**src/rtl/return_address_stack_if.sv**
```systemverilog
// return_address_stack_if: retire-side bus of the return-address stack; RAS_STATS_EN adds the statistics counters
interface return_address_stack_if #(
  parameter int DEPTH = 4,
  parameter int PTR_W = $clog2(DEPTH)
);
  logic             iVALID;
  logic [31:0]      iIR;
  logic [31:0]      iPC;
  logic             iFLUSH;
  logic             oPRED_VALID;
  logic [31:0]      oPRED_PC;
  logic             oEMPTY;
  logic             oFULL;
  logic [PTR_W:0]   oCOUNT;
`ifdef RAS_STATS_EN
  logic [15:0]      oOVF_CNT;
  logic [15:0]      oUNF_CNT;
  modport master (output iVALID, iIR, iPC, iFLUSH,
                  input oPRED_VALID, oPRED_PC, oEMPTY, oFULL, oCOUNT, oOVF_CNT, oUNF_CNT);
  modport slave (input iVALID, iIR, iPC, iFLUSH,
                 output oPRED_VALID, oPRED_PC, oEMPTY, oFULL, oCOUNT, oOVF_CNT, oUNF_CNT);
`else
  modport master (output iVALID, iIR, iPC, iFLUSH,
                  input oPRED_VALID, oPRED_PC, oEMPTY, oFULL, oCOUNT);
  modport slave (input iVALID, iIR, iPC, iFLUSH,
                 output oPRED_VALID, oPRED_PC, oEMPTY, oFULL, oCOUNT);
`endif
endinterface

```
**src/rtl/return_address_stack.sv**
```systemverilog
// return_address_stack: RV32I return-address predictor, circular LIFO with overwrite-on-full
// Optional RAS_STATS_EN adds saturating overflow/underflow counters.
module return_address_stack #(
  parameter int DEPTH = 4,
  parameter int PTR_W = $clog2(DEPTH)
) (
  input logic                   iCLK,
  input logic                   iRST,
  return_address_stack_if.slave bus
);
  localparam logic [PTR_W:0]   C_ONE  = (PTR_W+1)'(1);
  localparam logic [PTR_W:0]   C_FULL = (PTR_W+1)'(DEPTH);
  localparam logic [PTR_W-1:0] T_ONE  = PTR_W'(1);
  logic [31:0]      r_mem [DEPTH];
  logic [PTR_W-1:0] r_tp;
  logic [PTR_W:0]   r_count;
  logic [4:0]       w_rd, w_rs1;
  logic             w_rd_lnk, w_rs1_lnk, w_jal, w_jalr;
  logic             w_push, w_pop, w_repl, w_ins, w_empty, w_full;
  logic [31:0]      w_link;
  logic [PTR_W-1:0] w_tp_inc;
  assign w_rd      = bus.iIR[11:7];
  assign w_rs1     = bus.iIR[19:15];
  assign w_rd_lnk  = (w_rd == 5'd1) || (w_rd == 5'd5);
  assign w_rs1_lnk = (w_rs1 == 5'd1) || (w_rs1 == 5'd5);
  assign w_jal     = bus.iIR[6:0] == 7'b1101111;
  assign w_jalr    = (bus.iIR[6:0] == 7'b1100111) && (bus.iIR[14:12] == 3'd0);
  assign w_push    = bus.iVALID && ((w_jal && w_rd_lnk) || (w_jalr && w_rd_lnk && (!w_rs1_lnk || w_rd == w_rs1)));
  assign w_pop     = bus.iVALID && w_jalr && !w_rd_lnk && w_rs1_lnk;
  assign w_repl    = bus.iVALID && w_jalr && w_rd_lnk && w_rs1_lnk && (w_rd != w_rs1);
  assign w_empty   = r_count == '0;
  assign w_full    = r_count == C_FULL;
  // a replace with nothing to pop degenerates to a plain push
  assign w_ins     = w_push || (w_repl && w_empty);
  assign w_link    = bus.iPC + 32'd4;
  assign w_tp_inc  = r_tp + T_ONE;
  assign bus.oPRED_VALID = !iRST && (w_pop || w_repl) && !w_empty;
  assign bus.oPRED_PC    = (iRST || w_empty) ? 32'd0 : r_mem[r_tp];
  assign bus.oEMPTY      = iRST || w_empty;
  assign bus.oFULL       = !iRST && w_full;
  assign bus.oCOUNT      = iRST ? '0 : r_count;
  always_ff @(posedge iCLK) begin
    if (iRST) begin
      r_tp    <= '0;
      r_count <= '0;
      for (int i = 0; i < DEPTH; i++) r_mem[i] <= '0;
    end else if (bus.iFLUSH) begin
      r_tp    <= '0;
      r_count <= '0;
    end else if (w_repl && !w_empty) begin
      r_mem[r_tp] <= w_link;
    end else if (w_ins) begin
      r_tp            <= w_tp_inc;
      r_mem[w_tp_inc] <= w_link;
      if (!w_full) r_count <= r_count + C_ONE;
    end else if (w_pop && !w_empty) begin
      r_tp    <= r_tp - T_ONE;
      r_count <= r_count - C_ONE;
    end
  end
`ifdef RAS_STATS_EN
  logic [15:0] r_ovf, r_unf;
  assign bus.oOVF_CNT = r_ovf;
  assign bus.oUNF_CNT = r_unf;
  always_ff @(posedge iCLK) begin
    if (iRST) begin
      r_ovf <= '0;
      r_unf <= '0;
    end else if (!bus.iFLUSH) begin
      if (w_ins && w_full && r_ovf != 16'hFFFF) r_ovf <= r_ovf + 16'd1;
      if ((w_pop || w_repl) && w_empty && r_unf != 16'hFFFF) r_unf <= r_unf + 16'd1;
    end
  end
`endif
endmodule

```
**src/flat_wrapper.sv**
```systemverilog
// flat-port wrapper written by rule: the top's interface ports become plain ports
module return_address_stack_flat 
#(
  parameter int DEPTH = 4,
  parameter int PTR_W = $clog2(DEPTH)
)
  (iCLK, iRST, bus_iVALID, bus_iIR, bus_iPC, bus_iFLUSH, bus_oPRED_VALID, bus_oPRED_PC, bus_oEMPTY, bus_oFULL, bus_oCOUNT);
  return_address_stack_if #(.DEPTH(DEPTH), .PTR_W(PTR_W)) bus_i ();
  input logic iCLK;
  input logic iRST;
  input wire logic [$bits(bus_i.iVALID)-1:0] bus_iVALID;
  input wire logic [$bits(bus_i.iIR)-1:0] bus_iIR;
  input wire logic [$bits(bus_i.iPC)-1:0] bus_iPC;
  input wire logic [$bits(bus_i.iFLUSH)-1:0] bus_iFLUSH;
  output wire logic [$bits(bus_i.oPRED_VALID)-1:0] bus_oPRED_VALID;
  output wire logic [$bits(bus_i.oPRED_PC)-1:0] bus_oPRED_PC;
  output wire logic [$bits(bus_i.oEMPTY)-1:0] bus_oEMPTY;
  output wire logic [$bits(bus_i.oFULL)-1:0] bus_oFULL;
  output wire logic [$bits(bus_i.oCOUNT)-1:0] bus_oCOUNT;
  assign bus_i.iVALID = bus_iVALID;
  assign bus_i.iIR = bus_iIR;
  assign bus_i.iPC = bus_iPC;
  assign bus_i.iFLUSH = bus_iFLUSH;
  assign bus_oPRED_VALID = bus_i.oPRED_VALID;
  assign bus_oPRED_PC = bus_i.oPRED_PC;
  assign bus_oEMPTY = bus_i.oEMPTY;
  assign bus_oFULL = bus_i.oFULL;
  assign bus_oCOUNT = bus_i.oCOUNT;
  return_address_stack #(.DEPTH(DEPTH), .PTR_W(PTR_W)) u_core (.iCLK(iCLK), .iRST(iRST), .bus(bus_i));
endmodule
```
**config.mk**
```make
export PLATFORM = ihp-sg13g2
export DESIGN_NAME = return_address_stack_flat
export DESIGN_NICKNAME = d
export VERILOG_FILES = /design/src/rtl/return_address_stack_if.sv /design/src/rtl/return_address_stack.sv /design/src/flat_wrapper.sv
export SDC_FILE = /design/constraint.sdc
export NUM_CORES = 1
export LEC_CHECK = 0
export ABC_AREA = 1
export BUFFER_PORTS_ARGS = -buffer_cell sg13g2_buf_2
export CAP_MARGIN = 30
export CELL_PAD_IN_SITES_DETAIL_PLACEMENT = 1
export CELL_PAD_IN_SITES_GLOBAL_PLACEMENT = 1
export CORE_ASPECT_RATIO = 1.4
export CORE_UTILIZATION = 38
export DETAILED_ROUTE_END_ITERATION = 10
export PLACE_DENSITY = 0.71
export SETUP_SLACK_MARGIN = 0.4
export SLEW_MARGIN = 0
export SYNTH_ARGS = -nofsm -noshare
export SYNTH_HDL_FRONTEND = slang
export SYNTH_SLANG_ARGS = --single-unit
```
**constraint.sdc**
```tcl
create_clock -name iCLK -period 3.2 [get_ports iCLK]
set_clock_uncertainty 0.2 [all_clocks]
set_input_delay 0.32 -clock iCLK [delete_from_list [all_inputs] [get_ports iCLK]]
set_output_delay 0.32 -clock iCLK [all_outputs]
set_load 0.05 [all_outputs]
```
# Word-level counts from Yosys, hierarchy flattened
# Memories as Yosys holds them, arrays and structs flattened. A register that Yosys moved wholly into a read port is not among the register bits.
# Cells that the tools add are included.
# W data, S select, Z words.
# word_totals
input_bits	68
register_bits	5
ramBits	128
mem_count	1
output_inout_bits	38
# mem_list
name	words	width	rd	rd_clocked_by_memory_dff	wr	line	rtl
u_core.r_mem	4	32	1	1	4	return_address_stack.sv:14	logic [31:0] r_mem [DEPTH];
# op_classes
addsub	5
n_eq_ne	10
reduce_logical	36
bitwise	1
mux	26
# op_table
operator	count
$mux W32	3
$reduce_or A32 Y1	2
$add A32 B3 Y32 const B	1
$logic_and A1 B1 Y1	17
$eq A7 B7 Y1 const B	2
$mux W1	13
$mux W2	6
$mux W3	4
$eq A5 B1 Y1 const B	2
$eq A5 B3 Y1 const B	2
$logic_or A1 B1 Y1	7
$logic_not A3 Y1	2
$eq A5 B5 Y1	1
$ne A5 B5 Y1	1
$logic_not A1 Y1	4
$add A3 B1 Y3 const B	1
$eq A3 B3 Y1 const B	1
$reduce_and A3 Y1	1
$sub A3 B1 Y3 const B	1
$add A2 B1 Y2 const B	1
$ne A2 B2 Y1 const B	1
$reduce_and A2 Y1	1
$reduce_bool A2 Y1	1
$reduce_or A2 Y1	1
2 further kinds	2

# Longest topological paths before layout
# Gate-level depths: netlist of run 1.
# logic_depth
depth_word	15
depth_mapped	18
mapped_depth_nobuf	17

# Worst setup path before layout of run 1
# OpenSTA, ideal clock, no wires.
# synth_path
kind	input to register
startpoint	input port bus_iPC[4]
endpoint	memory u_core.r_mem[0][30]
setup_time_ns	0.131
t_required_ns	2.869
t_arrival_ns	2.122
n_path_buf	0
setup_slack_ns	0.747
path_stages	14
cell_sequence	inv_1 > nor3_2 > nand4_1 > nor3_2 > nand4_1 > nor3_2 > nand4_1 > nor3_2 > nand4_1 > nor3_2 > nand2_1 > nand2b_2 > nand3_1 > o21ai_1
# synth_lines
item	line	rtl
start, declared	flat_wrapper.sv:13	input wire logic [$bits(bus_i.iPC)-1:0] bus_iPC;
end, declared	return_address_stack.sv:14	

# Worst setup path in the final report of run 1
# layout_path
startpoint	register u_core.r_count[1]
endpoint	output port bus_oPRED_PC[0]
# layout_via
elab_chain_len	3
# layout_lines
item	line	rtl
start, declared	return_address_stack.sv:16	logic [PTR_W:0] r_count;
start signal, assigned	return_address_stack.sv:55	if (!w_full) r_count <= r_count + C_ONE;
start signal, assigned	return_address_stack.sv:58	r_count <= r_count - C_ONE;
$logic_not A3 Y1	return_address_stack.sv:31	assign w_empty = r_count == '0;
$logic_or A1 B1 Y1	return_address_stack.sv:38	assign bus.oPRED_PC = (iRST || w_empty) ? 32'd0 : r_mem[r_tp];
$mux W32	return_address_stack.sv:38	
end, declared	flat_wrapper.sv:16	output wire logic [$bits(bus_i.oPRED_PC)-1:0] bus_oPRED_PC;
# Every way passes these cells.

==> impl_metrics.env, run 1 <==
export IMPL_run_status="complete, but fails checks"
export IMPL_violations="fanout limit"
export IMPL_ir_drop_mv=18.8
export IMPL_ys_warn_count=1
export IMPL_cts_tree="built"
export IMPL_grtUsageTotal_pct=8.52
export IMPL_cts_buffers=49
export IMPL_grt_remaining_overflow=0
export IMPL_gp_congestion=0.551
export IMPL_crit_chain="nor2_1 > inv_1 > nor2_1 > inv_1 > nand2_1 > buf_1 > buf_1 > a21oi_1 > buf_2"
export IMPL_clock_latency_ns=0.36
export IMPL_synth_avg_cell_area_um2=14.2
export IMPL_fin_crit_sh_pct=80.0
export IMPL_regArea_um2=6610
export IMPL_drv_cap=0
export IMPL_syn2layout_area_growth_pct=27.8
export IMPL_crit_type="reg -> out"
export IMPL_die_w_um=192
export IMPL_worstSetupStartpoint="u_core.r_count[1]"
export IMPL_tns_ns=0
export IMPL_worst_ep_required_time_ns=2.68
export IMPL_grt_pass1_wl_mm=48.1
export IMPL_ys_seq_elements=135
export IMPL_vias=6661
export IMPL_endpoint_kind="primary output"
export IMPL_max_freq_mhz=390
export IMPL_root_buffer="buf_8"
export IMPL_synth_area_leaders="dfrbpq_1, o21ai_1, nand2_1"
export IMPL_fill_cells=2443
export IMPL_wl_per_cell_um=24.6
export IMPL_die_h_um=254
export IMPL_p_total_w=0.00451
export IMPL_synth_distinct_cells=25
export IMPL_synthDominantAreaCellType="dfrbpq_1"
export IMPL_netlist_area_um2=13000
export IMPL_start_util_pct=38.8
export IMPL_reg2reg_depth=10
export IMPL_first_pass_iters=4
export IMPL_rsz0062_at_grt="no"
export IMPL_setup_viol=0
export IMPL_hold_violations=0
export IMPL_crit_path_end="bus_oPRED_PC[0]"
export IMPL_num_rows=57
export IMPL_min_period_ns=2.56
export IMPL_postSynthCellCount=917
export IMPL_rr_endpoint="u_core.r_mem[1][17]"
export IMPL_p_leak_nw=1020
export IMPL_grt_pass1_vias=7284
export IMPL_io_buffers=93
export IMPL_cp_max_fo=8
export IMPL_clock_path_buffers=3
export IMPL_holdCritPathClass="in -> reg"
export IMPL_start_kind="register"
export IMPL_drt_iter0_drc=287
export IMPL_antenna_found_initial=0
export IMPL_ys_seq_area_share_pct=50.7
export IMPL_r2r_start="u_core.r_count[1]"
export IMPL_drc=0
export IMPL_dp_hpwl_mm=23.2
export IMPL_maxSlewHeadroom_pct=85.7
export IMPL_antenna_left=0
export IMPL_drive_gt1_share_pct=13.6
export IMPL_worst_ep_arrival_time_ns=2.04
export IMPL_cts_clk_slew_worst_paths_ns=0.03
export IMPL_antenna_cells=0
export IMPL_htree_levels=5
export IMPL_cts_sinks=135
export IMPL_multi_input_area_um2=5490
export IMPL_taps=0
export IMPL_wl_mm=30.2
export IMPL_die_area_um2=48700
export IMPL_synth_main_ff_cell="dfrbpq_1"
export IMPL_drv_fanout=1
export IMPL_power_density_nw_per_um2=271
export IMPL_grt_max_degree=17
export IMPL_worstMarginPinSlew_ns=0.360
export IMPL_ios=106
export IMPL_synth_top_area_share_pct=50.7
export IMPL_r2r_slack_ns=0.85
export IMPL_fin_nets=1290
export IMPL_drt_vias_per_instance=5.43
export IMPL_core_area_um2=33600
export IMPL_cp_slowest_cell="buf_1"
export IMPL_slew_violations=0
export IMPL_crit_path_max_incr_delay_ns=0.27
cells in the mapped netlist (4+ instances only):
cell type    n
dfrbpq_1   135
nor4_1       4
a21oi_1     73
buf_1       53
nor2_1      33
nor3_1       6
nor3_2       5
nand4_1     10
nand2_1    166
nand2b_1    73
inv_1       99
nand3_1     71
o21ai_1    161
nand2_2      4
xnor2_1      6
report_power, final:
group	internal [W]	switching, W	total (W)
Combinational	0.0000353	0.0000698	0.000105
Sequential	0.00229	0.0000000161	0.00229
Clock	0.00149	0.000631	0.00212
Total	0.00381	0.000701	0.00451
state kept, by name (all words and copies together), names as in the netlist, named ones only:
name and count:
u_core.r_mem 128, u_core.r_count 3, u_core.r_tp 2
cell type report:
| class | instances | share of cell area (%) |
|---|---|---|
| inverter | 99 | 3.25 |
| timing repair buffer | 175 | 8.95 |
| clock buffer | 49 | 9.03 |
| clock inverter | 7 | 0.229 |
| tie | 135 | 5.88 |
| multi-input combinational | 627 | 33.0 |
| sequential | 135 | 39.7 |
routing by layer:
metal / GRT usage, % / share of wire, % / wire (um)
Metal3: 13.2 / 43 / 13000
Metal5: 0 / 0 / 0
Metal4: 0 / 0.66 / 199
Metal2: 21.7 / 56 / 17000
cells in the final DEF (no fill, tap or decap), drive strengths merged, types with 2 or more instances in the layout:
cell | Yosys | final
a21o | 3 | 3
a21oi | 73 | 73
a22oi | 2 | 2
and2 | 3 | 3
buf | 55 | 222
dfrbpq | 135 | 135
dlygate4sd3 | 0 | 2
inv | 99 | 106
nand2 | 170 | 170
nand2b | 74 | 74
nand3 | 71 | 71
nand4 | 10 | 10
nor2 | 33 | 33
nor2b | 3 | 3
nor3 | 11 | 11
nor4 | 4 | 4
o21ai | 161 | 161
tiehi | 1 | 135
xnor2 | 6 | 6
xor2 | 2 | 2
critical path, delay by kind of cell, from the launching register on:
family / cells / cell delay (ns)
buf+inv: 5 / 0.87
simple gates: 3 / 0.52
compound gates: 1 / 0.09
flops: 1 / 0.20
worst min path at each step:
stage / start / end / slack [ns] / cells after the start
2_1_floorplan: u_core.r_mem[0][0] / u_core.r_mem[0][0] / 0.07 / 2
3_3_place_gp: u_core.r_mem[1][25] / u_core.r_mem[1][25] / 0.08 / 2
3_5_place_dp: u_core.r_mem[1][23] / u_core.r_mem[1][23] / 0.08 / 2
4_1_cts: bus_iFLUSH / u_core.r_count[2] / 0.009 / 4
5_1_grt: bus_iFLUSH / u_core.r_count[2] / 0.04 / 4
6_report: bus_iFLUSH / u_core.r_count[2] / 0.03 / 4
through the flow:
step	cell area, um2	util, %	worst slack (ns)	hold slack, ns	instances
2_1_floorplan	14000	-	0.747	0.0657	1051
3_3_place_gp	15000	44.7	0.216	0.0752	1167
3_5_place_dp	15000	44.7	0.159	0.0789	1167
4_1_cts	16600	49.4	0.559	0.00936	1225
5_1_grt	16700	49.6	0.430	0.0414	1227
6_report	16700	49.6	0.639	0.0291	1227
kinds of logic after synthesis:
group | Yosys count | synth area share (%)
flip-flops | 135 | 50.7
AND/OR/NAND/NOR | 380 | 24.3
AO/OA/AOI/OAI | 239 | 16.7
buffers and inverters | 154 | 7.27
other | 1 | 0.0557
XOR/XNOR | 8 | 0.891
repair_timing:
action	in CTS	in global routing
gates resized for setup	0	5
setup buffers	0	2
hold endpoints to repair	6	0
endpoints found under the setup margin	0	54
hold buffers	2	0
Power figures use the tool's default switching activity.
==> inputs of run 2 (changes only) <==
--- a/config.mk
+++ b/config.mk
@@ -13,7 +13,7 @@
 export CORE_ASPECT_RATIO = 1.4
 export CORE_UTILIZATION = 38
 export DETAILED_ROUTE_END_ITERATION = 10
-export PLACE_DENSITY = 0.71
+export PLACE_DENSITY = 0.74
 export SETUP_SLACK_MARGIN = 0.4
 export SLEW_MARGIN = 0
 export SYNTH_ARGS = -nofsm -noshare
==> constraint.sdc (replaced) <==
create_clock -name iCLK -period 2.1 [get_ports iCLK]
set_clock_uncertainty 0.2 [all_clocks]
set_input_delay 0.21 -clock iCLK [delete_from_list [all_inputs] [get_ports iCLK]]
set_output_delay 0.21 -clock iCLK [all_outputs]
set_load 0.05 [all_outputs]
==> run 2 against run 1 <==
  * Hold slack got worse by 0.021 ns
  * The run ends with fanout limit, setup timing unresolved
  * Core utilization rose by 15 points
  * Critical path depth rose by 15
  * Clock power rose by 56%
  * Non-clock buffer count rose by 191
==> impl_metrics.env, run 2 (synthesis results as in run 1) <==
export IMPL_tns_ns=-13.71
export IMPL_drt_vias_per_instance=5.97
export IMPL_p_leak_nw=790
export IMPL_violations="fanout limit, setup timing"
export IMPL_io_buffers=93
export IMPL_power_switching_w=0.00120
export IMPL_r2r_start="u_core.r_count[1]"
export IMPL_slew_violations=0
export IMPL_cts_clk_slew_worst_paths_ns=0.02
export IMPL_holdCritPathClass="in -> reg"
export IMPL_sw_frac_of_total_pct=16.8
export IMPL_grt_pass1_vias=8104
export IMPL_cts_sinks=135
export IMPL_antenna_left=0
export IMPL_maxSlewHeadroom_pct=87.1
export IMPL_regMostFlops="u_core.r_mem"
export IMPL_fin_crit_sh_pct=119
export IMPL_cp_slowest_cell="nand4_1"
export IMPL_grt_pass1_wl_mm=58.4
export IMPL_r2r_slack_ns=0.27
export IMPL_postLayoutCellArea_um2=21600
export IMPL_rsz0062_at_grt="yes"
export IMPL_die_w_um=192
export IMPL_crit_chain="buf_16 > nand2_2 > buf_2 > nor3_2 > nand4_1 > buf_2 > nor3_2 > nand4_1 > nor3_2 > buf_1 > buf_1 > buf_1 > buf_1 > buf_1 > buf_1 > buf_2 > buf_2 > inv_2 > nor2_2 > nand2_2 > nand2b_1 > nand3_1 > buf_2 > o21ai_1"
export IMPL_fin_nets=1481
export IMPL_htree_levels=5
export IMPL_start_kind="input port"
export IMPL_first_pass_iters=5
export IMPL_clock_latency_ns=0.37
export IMPL_antenna_found_initial=0
export IMPL_ios=106
export IMPL_cp_max_fo=4
export IMPL_drv_fanout=1
export IMPL_max_freq_mhz=401
export IMPL_dp_cells=1235
export IMPL_wl_per_cell_um=32.3
export IMPL_p_comb_share_pct=5.0
export IMPL_die_h_um=254
export IMPL_core_area_um2=33600
export IMPL_reg_largest_list="u_core.r_mem x128, u_core.r_count x3, u_core.r_tp x2"
export IMPL_die_area_um2=48700
export IMPL_clkPwrFrac_pct=46.2
export IMPL_crit_family="buffers and inverters"
export IMPL_mostFrequentLayoutCell="o21ai_1"
export IMPL_crit_path_max_incr_delay_ns=0.19
export IMPL_p_int_w=0.00594
export IMPL_drc=0
export IMPL_hold_violations=0
export IMPL_run_status="complete, but fails checks"
export IMPL_taps=0
export IMPL_start_util_pct=38.8
export IMPL_num_rows=57
export IMPL_largest_reg_flops=128
export IMPL_hold_slack_ns=0.00764
export IMPL_path_buf_inv=13
export IMPL_worst_ep_required_time_ns=2.13
export IMPL_clock_path_buffers=3
export IMPL_grt_remaining_overflow=0
export IMPL_final_setup_worst_slack_ns=-0.395
export IMPL_final_cell_count_no_fill=1418
export IMPL_grt_max_degree=17
export IMPL_root_buffer="buf_8"
export IMPL_drive_gt1_share_pct=34.8
export IMPL_endpoint_kind="register"
export IMPL_syn2layout_area_growth_pct=65.9
export IMPL_hold_path_end="u_core.r_mem[1][25]"
export IMPL_cts_buffers=49
export IMPL_wl_mm=45.8
export IMPL_min_path_cells=5
export IMPL_drv_cap=0
export IMPL_setup_viol=79
export IMPL_dp_hpwl_mm=24.5
export IMPL_hold_path_startpoint="bus_iPC[25]"
export IMPL_cts_tree="built"
export IMPL_worstMarginPinSlew_ns=0.324
export IMPL_crit_type="in -> reg"
export IMPL_p_seq_share_pct=48.8
export IMPL_antenna_cells=0
export IMPL_crit_path_frequent_cell="buf_1"
export IMPL_worst_ep_arrival_time_ns=2.53
export IMPL_drt_iter0_drc=629
export IMPL_gp_congestion=0.533
export IMPL_placed_cell_area_um2=16400
export IMPL_rr_endpoint="u_core.r_mem[1][0]"
export IMPL_ir_drop_mv=10.4
export IMPL_reg2reg_depth=15
export IMPL_power_density_nw_per_um2=330
export IMPL_min_period_ns=2.50
export IMPL_vias=8472
export IMPL_grtUsageTotal_pct=10.5
export IMPL_final_cell_mix="o21ai_1, tiehi, dfrbpq_1"
-- run 2: cell count changes in the layout (fill, tap and decap cells not counted), sizes merged --
cell,change
buf,+178
dlygate4sd3,+13
-- run 2: cell type report --
class / count / area, um2
multi-input combinational: 627 / 6160
inverter: 99 / 633
clock buffer: 49 / 1500
sequential: 135 / 6620
timing repair buffer: 366 / 5690
tie: 135 / 980
clock inverter: 7 / 38.1
fill: 2164 / 12000
-- run 2: routing by layer --
| layer | share of wire, % | vias to the layer above | wire length [um] | GRT usage (%) |
|---|---|---|---|---|
| Metal1 | - | 3987 | - | - |
| Metal2 | 56 | 4091 | 25600 | 28.1 |
| Metal3 | 37 | 389 | 16800 | 14.8 |
| Metal4 | 7.3 | 5 | 3360 | 0.655 |
| Metal5 | 0.022 | - | 10 | 0 |
-- run 2: worst min-delay path: cells and delay by family --
kind | cells | cell delay (ns)
buffers and inverters | 2 | 0.17
AOI/OAI and AO/OA | 1 | 0.05
and+or+nand+nor | 2 | 0.12
-- run 2: how the worst max path moves through the flow --
stage                     startpoint             endpoint  slack (ns)  cells after the start
after global placement    bus_iPC[2]  u_core.r_mem[2][30]       -0.41                     18
after CTS                 bus_iPC[2]  u_core.r_mem[2][31]       -0.02                     19
after detailed placement  bus_iPC[2]  u_core.r_mem[1][30]       -0.45                     18
final                     bus_iPC[3]  u_core.r_mem[0][18]       -0.40                     24
after floorplan           bus_iPC[2]  u_core.r_mem[0][30]       -0.24                     14
after global routing      bus_iPC[2]  u_core.r_mem[0][18]       -0.43                     24
-- run 2: through the flow --
| step | util [%] | power (W) | worst slack, ns |
|---|---|---|---|
| after detailed placement | 48.8 | 0.00372 | -0.450 |
| after global routing | 64.3 | 0.00730 | -0.429 |
| final | 64.3 | 0.00714 | -0.395 |
| after floorplan | - | 0.00363 | -0.243 |
| after global placement | 48.8 | 0.00372 | -0.410 |
| after CTS | 59.8 | 0.00700 | -0.0163 |
-- run 2: power by group through the flow --
stage	combinational [W]	clock [W]	sequential, W
after CTS	0.000257	0.00326	0.00348
after global routing	0.000375	0.00344	0.00348
final	0.000355	0.00330	0.00348
after global placement	0.000209	0	0.00351
after detailed placement	0.000211	0	0.00351
after floorplan	0.000119	0	0.00351
-- run 2: timing repair --
action                     4_1_cts  5_1_grt
hold buffers                    15        0
gates resized for setup        209      134
setup buffers                   79       33
setup endpoints to repair      162      167
pin swaps                       40       37
hold endpoints to repair        48        0
==> inputs of run 3 (changes only) <==
--- a/config.mk
+++ b/config.mk
@@ -14,7 +14,7 @@
 export CORE_UTILIZATION = 38
 export DETAILED_ROUTE_END_ITERATION = 10
 export PLACE_DENSITY = 0.74
-export SETUP_SLACK_MARGIN = 0.4
+export SETUP_SLACK_MARGIN = 0.15
 export SLEW_MARGIN = 0
 export SYNTH_ARGS = -nofsm -noshare
 export SYNTH_HDL_FRONTEND = slang
==> run 3 against run 2 <==
  * The flow still finishes with violations (fanout limit, setup timing)
  * Sequential power is essentially flat
  * Register-to-register slack better by 0.02 ns
  * Via count shrank 13%
  * Highest routed layer is now Metal4
==> impl_metrics.env, run 3 (synthesis results as in run 1) <==
export IMPL_htree_levels=5
export IMPL_final_cell_mix="o21ai_1, nand2_1, tiehi"
export IMPL_cts_clk_slew_worst_paths_ns=0.02
export IMPL_grt_pass1_wl_mm=51.9
export IMPL_min_path_cells=6
export IMPL_p_int_w=0.00585
export IMPL_sw_frac_of_total_pct=15.8
export IMPL_hold_slack_ns=0.0183
export IMPL_r2r_start="u_core.r_count[1]"
export IMPL_crit_path_frequent_cell="nor3_2"
export IMPL_crit_chain="buf_16 > nand2_2 > nor3_2 > nand4_1 > nor3_2 > nand4_1 > buf_2 > nor3_2 > nand4_1 > nor3_2 > nand4_1 > nor3_2 > buf_8 > nand3_1 > buf_1 > nand3_1 > o21ai_1"
export IMPL_grt_max_degree=17
export IMPL_hold_violations=0
export IMPL_taps=0
export IMPL_mostFrequentLayoutCell="o21ai_1"
export IMPL_drt_vias_per_instance=5.40
export IMPL_fin_util_pct=55.7
export IMPL_die_h_um=254
export IMPL_path_buf_inv=4
export IMPL_slew_violations=0
export IMPL_p_seq_share_pct=50.2
export IMPL_crit_cells=17
export IMPL_start_util_pct=38.8
export IMPL_root_buffer="buf_8"
export IMPL_antenna_cells=0
export IMPL_cp_slowest_cell="nand4_1"
export IMPL_core_area_um2=33600
export IMPL_largest_reg_flops=128
export IMPL_cts_buffers=49
export IMPL_hold_path_end="u_core.r_mem[0][2]"
export IMPL_crit_path_max_incr_delay_ns=0.21
export IMPL_drv_fanout=1
export IMPL_placed_cell_area_um2=16100
export IMPL_violations="fanout limit, setup timing"
export IMPL_regMostFlops="u_core.r_mem"
export IMPL_r2r_slack_ns=0.29
export IMPL_worst_ep_required_time_ns=2.15
export IMPL_gp_congestion=0.540
export IMPL_grt_pass1_vias=7523
export IMPL_reg2reg_depth=17
export IMPL_antenna_left=0
export IMPL_tns_ns=-1.43
export IMPL_start_kind="input port"
export IMPL_p_leak_nw=910
export IMPL_syn2layout_area_growth_pct=43.7
export IMPL_clock_path_buffers=3
export IMPL_wl_per_cell_um=25.1
export IMPL_clkPwrFrac_pct=46.6
export IMPL_drt_iter0_drc=357
export IMPL_final_setup_worst_slack_ns=-0.0823
export IMPL_num_rows=57
export IMPL_grtUsageTotal_pct=9.28
export IMPL_ir_drop_mv=15.4
export IMPL_p_comb_share_pct=3.3
export IMPL_vias=7335
export IMPL_maxSlewHeadroom_pct=87.4
export IMPL_power_switching_w=0.00110
export IMPL_io_buffers=93
export IMPL_drc=0
export IMPL_postLayoutCellArea_um2=18700
export IMPL_antenna_found_initial=0
export IMPL_cp_max_fo=7
export IMPL_power_density_nw_per_um2=371
export IMPL_die_w_um=192
export IMPL_cts_sinks=135
export IMPL_p_total_w=0.00695
export IMPL_grt_remaining_overflow=0
export IMPL_holdCritPathClass="in -> reg"
export IMPL_worst_ep_arrival_time_ns=2.23
export IMPL_setup_viol=28
export IMPL_crit_type="in -> reg"
export IMPL_rsz0062_at_grt="yes"
export IMPL_fin_nets=1421
export IMPL_min_period_ns=2.18
export IMPL_drive_gt1_share_pct=21.2
export IMPL_ios=106
export IMPL_max_freq_mhz=458
export IMPL_first_pass_iters=5
export IMPL_hold_path_startpoint="bus_iPC[2]"
export IMPL_die_area_um2=48700
export IMPL_dp_hpwl_mm=25.1
export IMPL_clock_latency_ns=0.37
export IMPL_endpoint_kind="register"
export IMPL_worstMarginPinSlew_ns=0.315
export IMPL_cts_tree="built"
export IMPL_fin_crit_sh_pct=104
export IMPL_run_status="complete, but fails checks"
export IMPL_wl_mm=34.1
export IMPL_crit_family="simple AND/OR/NAND/NOR gates"
export IMPL_drv_cap=0
export IMPL_rr_endpoint="u_core.r_mem[2][23]"
export IMPL_reg_largest_list="u_core.r_mem x128, u_core.r_count x3, u_core.r_tp x2"
## run 3: stage by stage
step	std cells	setup slack, ns
after global placement	1263	-0.340
after floorplan	1051	-0.243
after detailed placement	1263	-0.486
after CTS	1342	-0.0147
final	1358	-0.0823
after global routing	1358	-0.308
## run 3: final cells by class
class                   instances  area (um2)
multi-input cells             627        5650
clock inverters                 7        38.1
fillers                      2375       14900
flip-flops and latches        135        6620
repair buffers                306        3380
clock buffers                  49        1500
inverters                      99         564
tie cells                     135         980
## run 3: how the worst max path moves through the flow
stage | startpoint | to
floorplan | bus_iPC[2] | u_core.r_mem[0][30]
global placement | bus_iPC[2] | u_core.r_mem[3][30]
detailed placement | bus_iPC[2] | u_core.r_mem[0][28]
CTS | bus_iPC[2] | u_core.r_mem[3][30]
global route | bus_iPC[2] | u_core.r_mem[3][30]
finish | bus_iPC[2] | u_core.r_mem[3][30]
## run 3: power by group through the flow
stage / Combinational (W) / Clock [W] / Sequential (W)
after global placement: 0.000185 / 0 / 0.00351
after global routing: 0.000248 / 0.00340 / 0.00348
after detailed placement: 0.000188 / 0 / 0.00351
after floorplan: 0.0000822 / 0 / 0.00351
after CTS: 0.000208 / 0.00327 / 0.00348
final: 0.000226 / 0.00324 / 0.00348
## run 3: tightest hold or removal path, cell delays in order
cell and delay, ns:
buf_16 0.05, buf_1 0.06, buf_1 0.06, inv_1 0.04
nand2_2 0.07, o21ai_1 0.06
## run 3: timing repair
action | in CTS | in global routing
hold endpoints to repair | 29 | 3
hold buffers | 11 | 1
resized for setup | 68 | 50
pin swaps | 11 | 8
setup buffers | 12 | 15
endpoints found under the setup margin | 93 | 158
## run 3: metal layers
| layer | GRT usage, % | wire, um | up-vias |
|---|---|---|---|
| Metal2 | 25.0 | 20000 | 3341 |
| Metal4 | 0.198 | 968 | 0 |
| Metal3 | 13.2 | 13000 | 132 |
| Metal5 | 0 | 0 | - |
| Metal1 | - | - | 3862 |
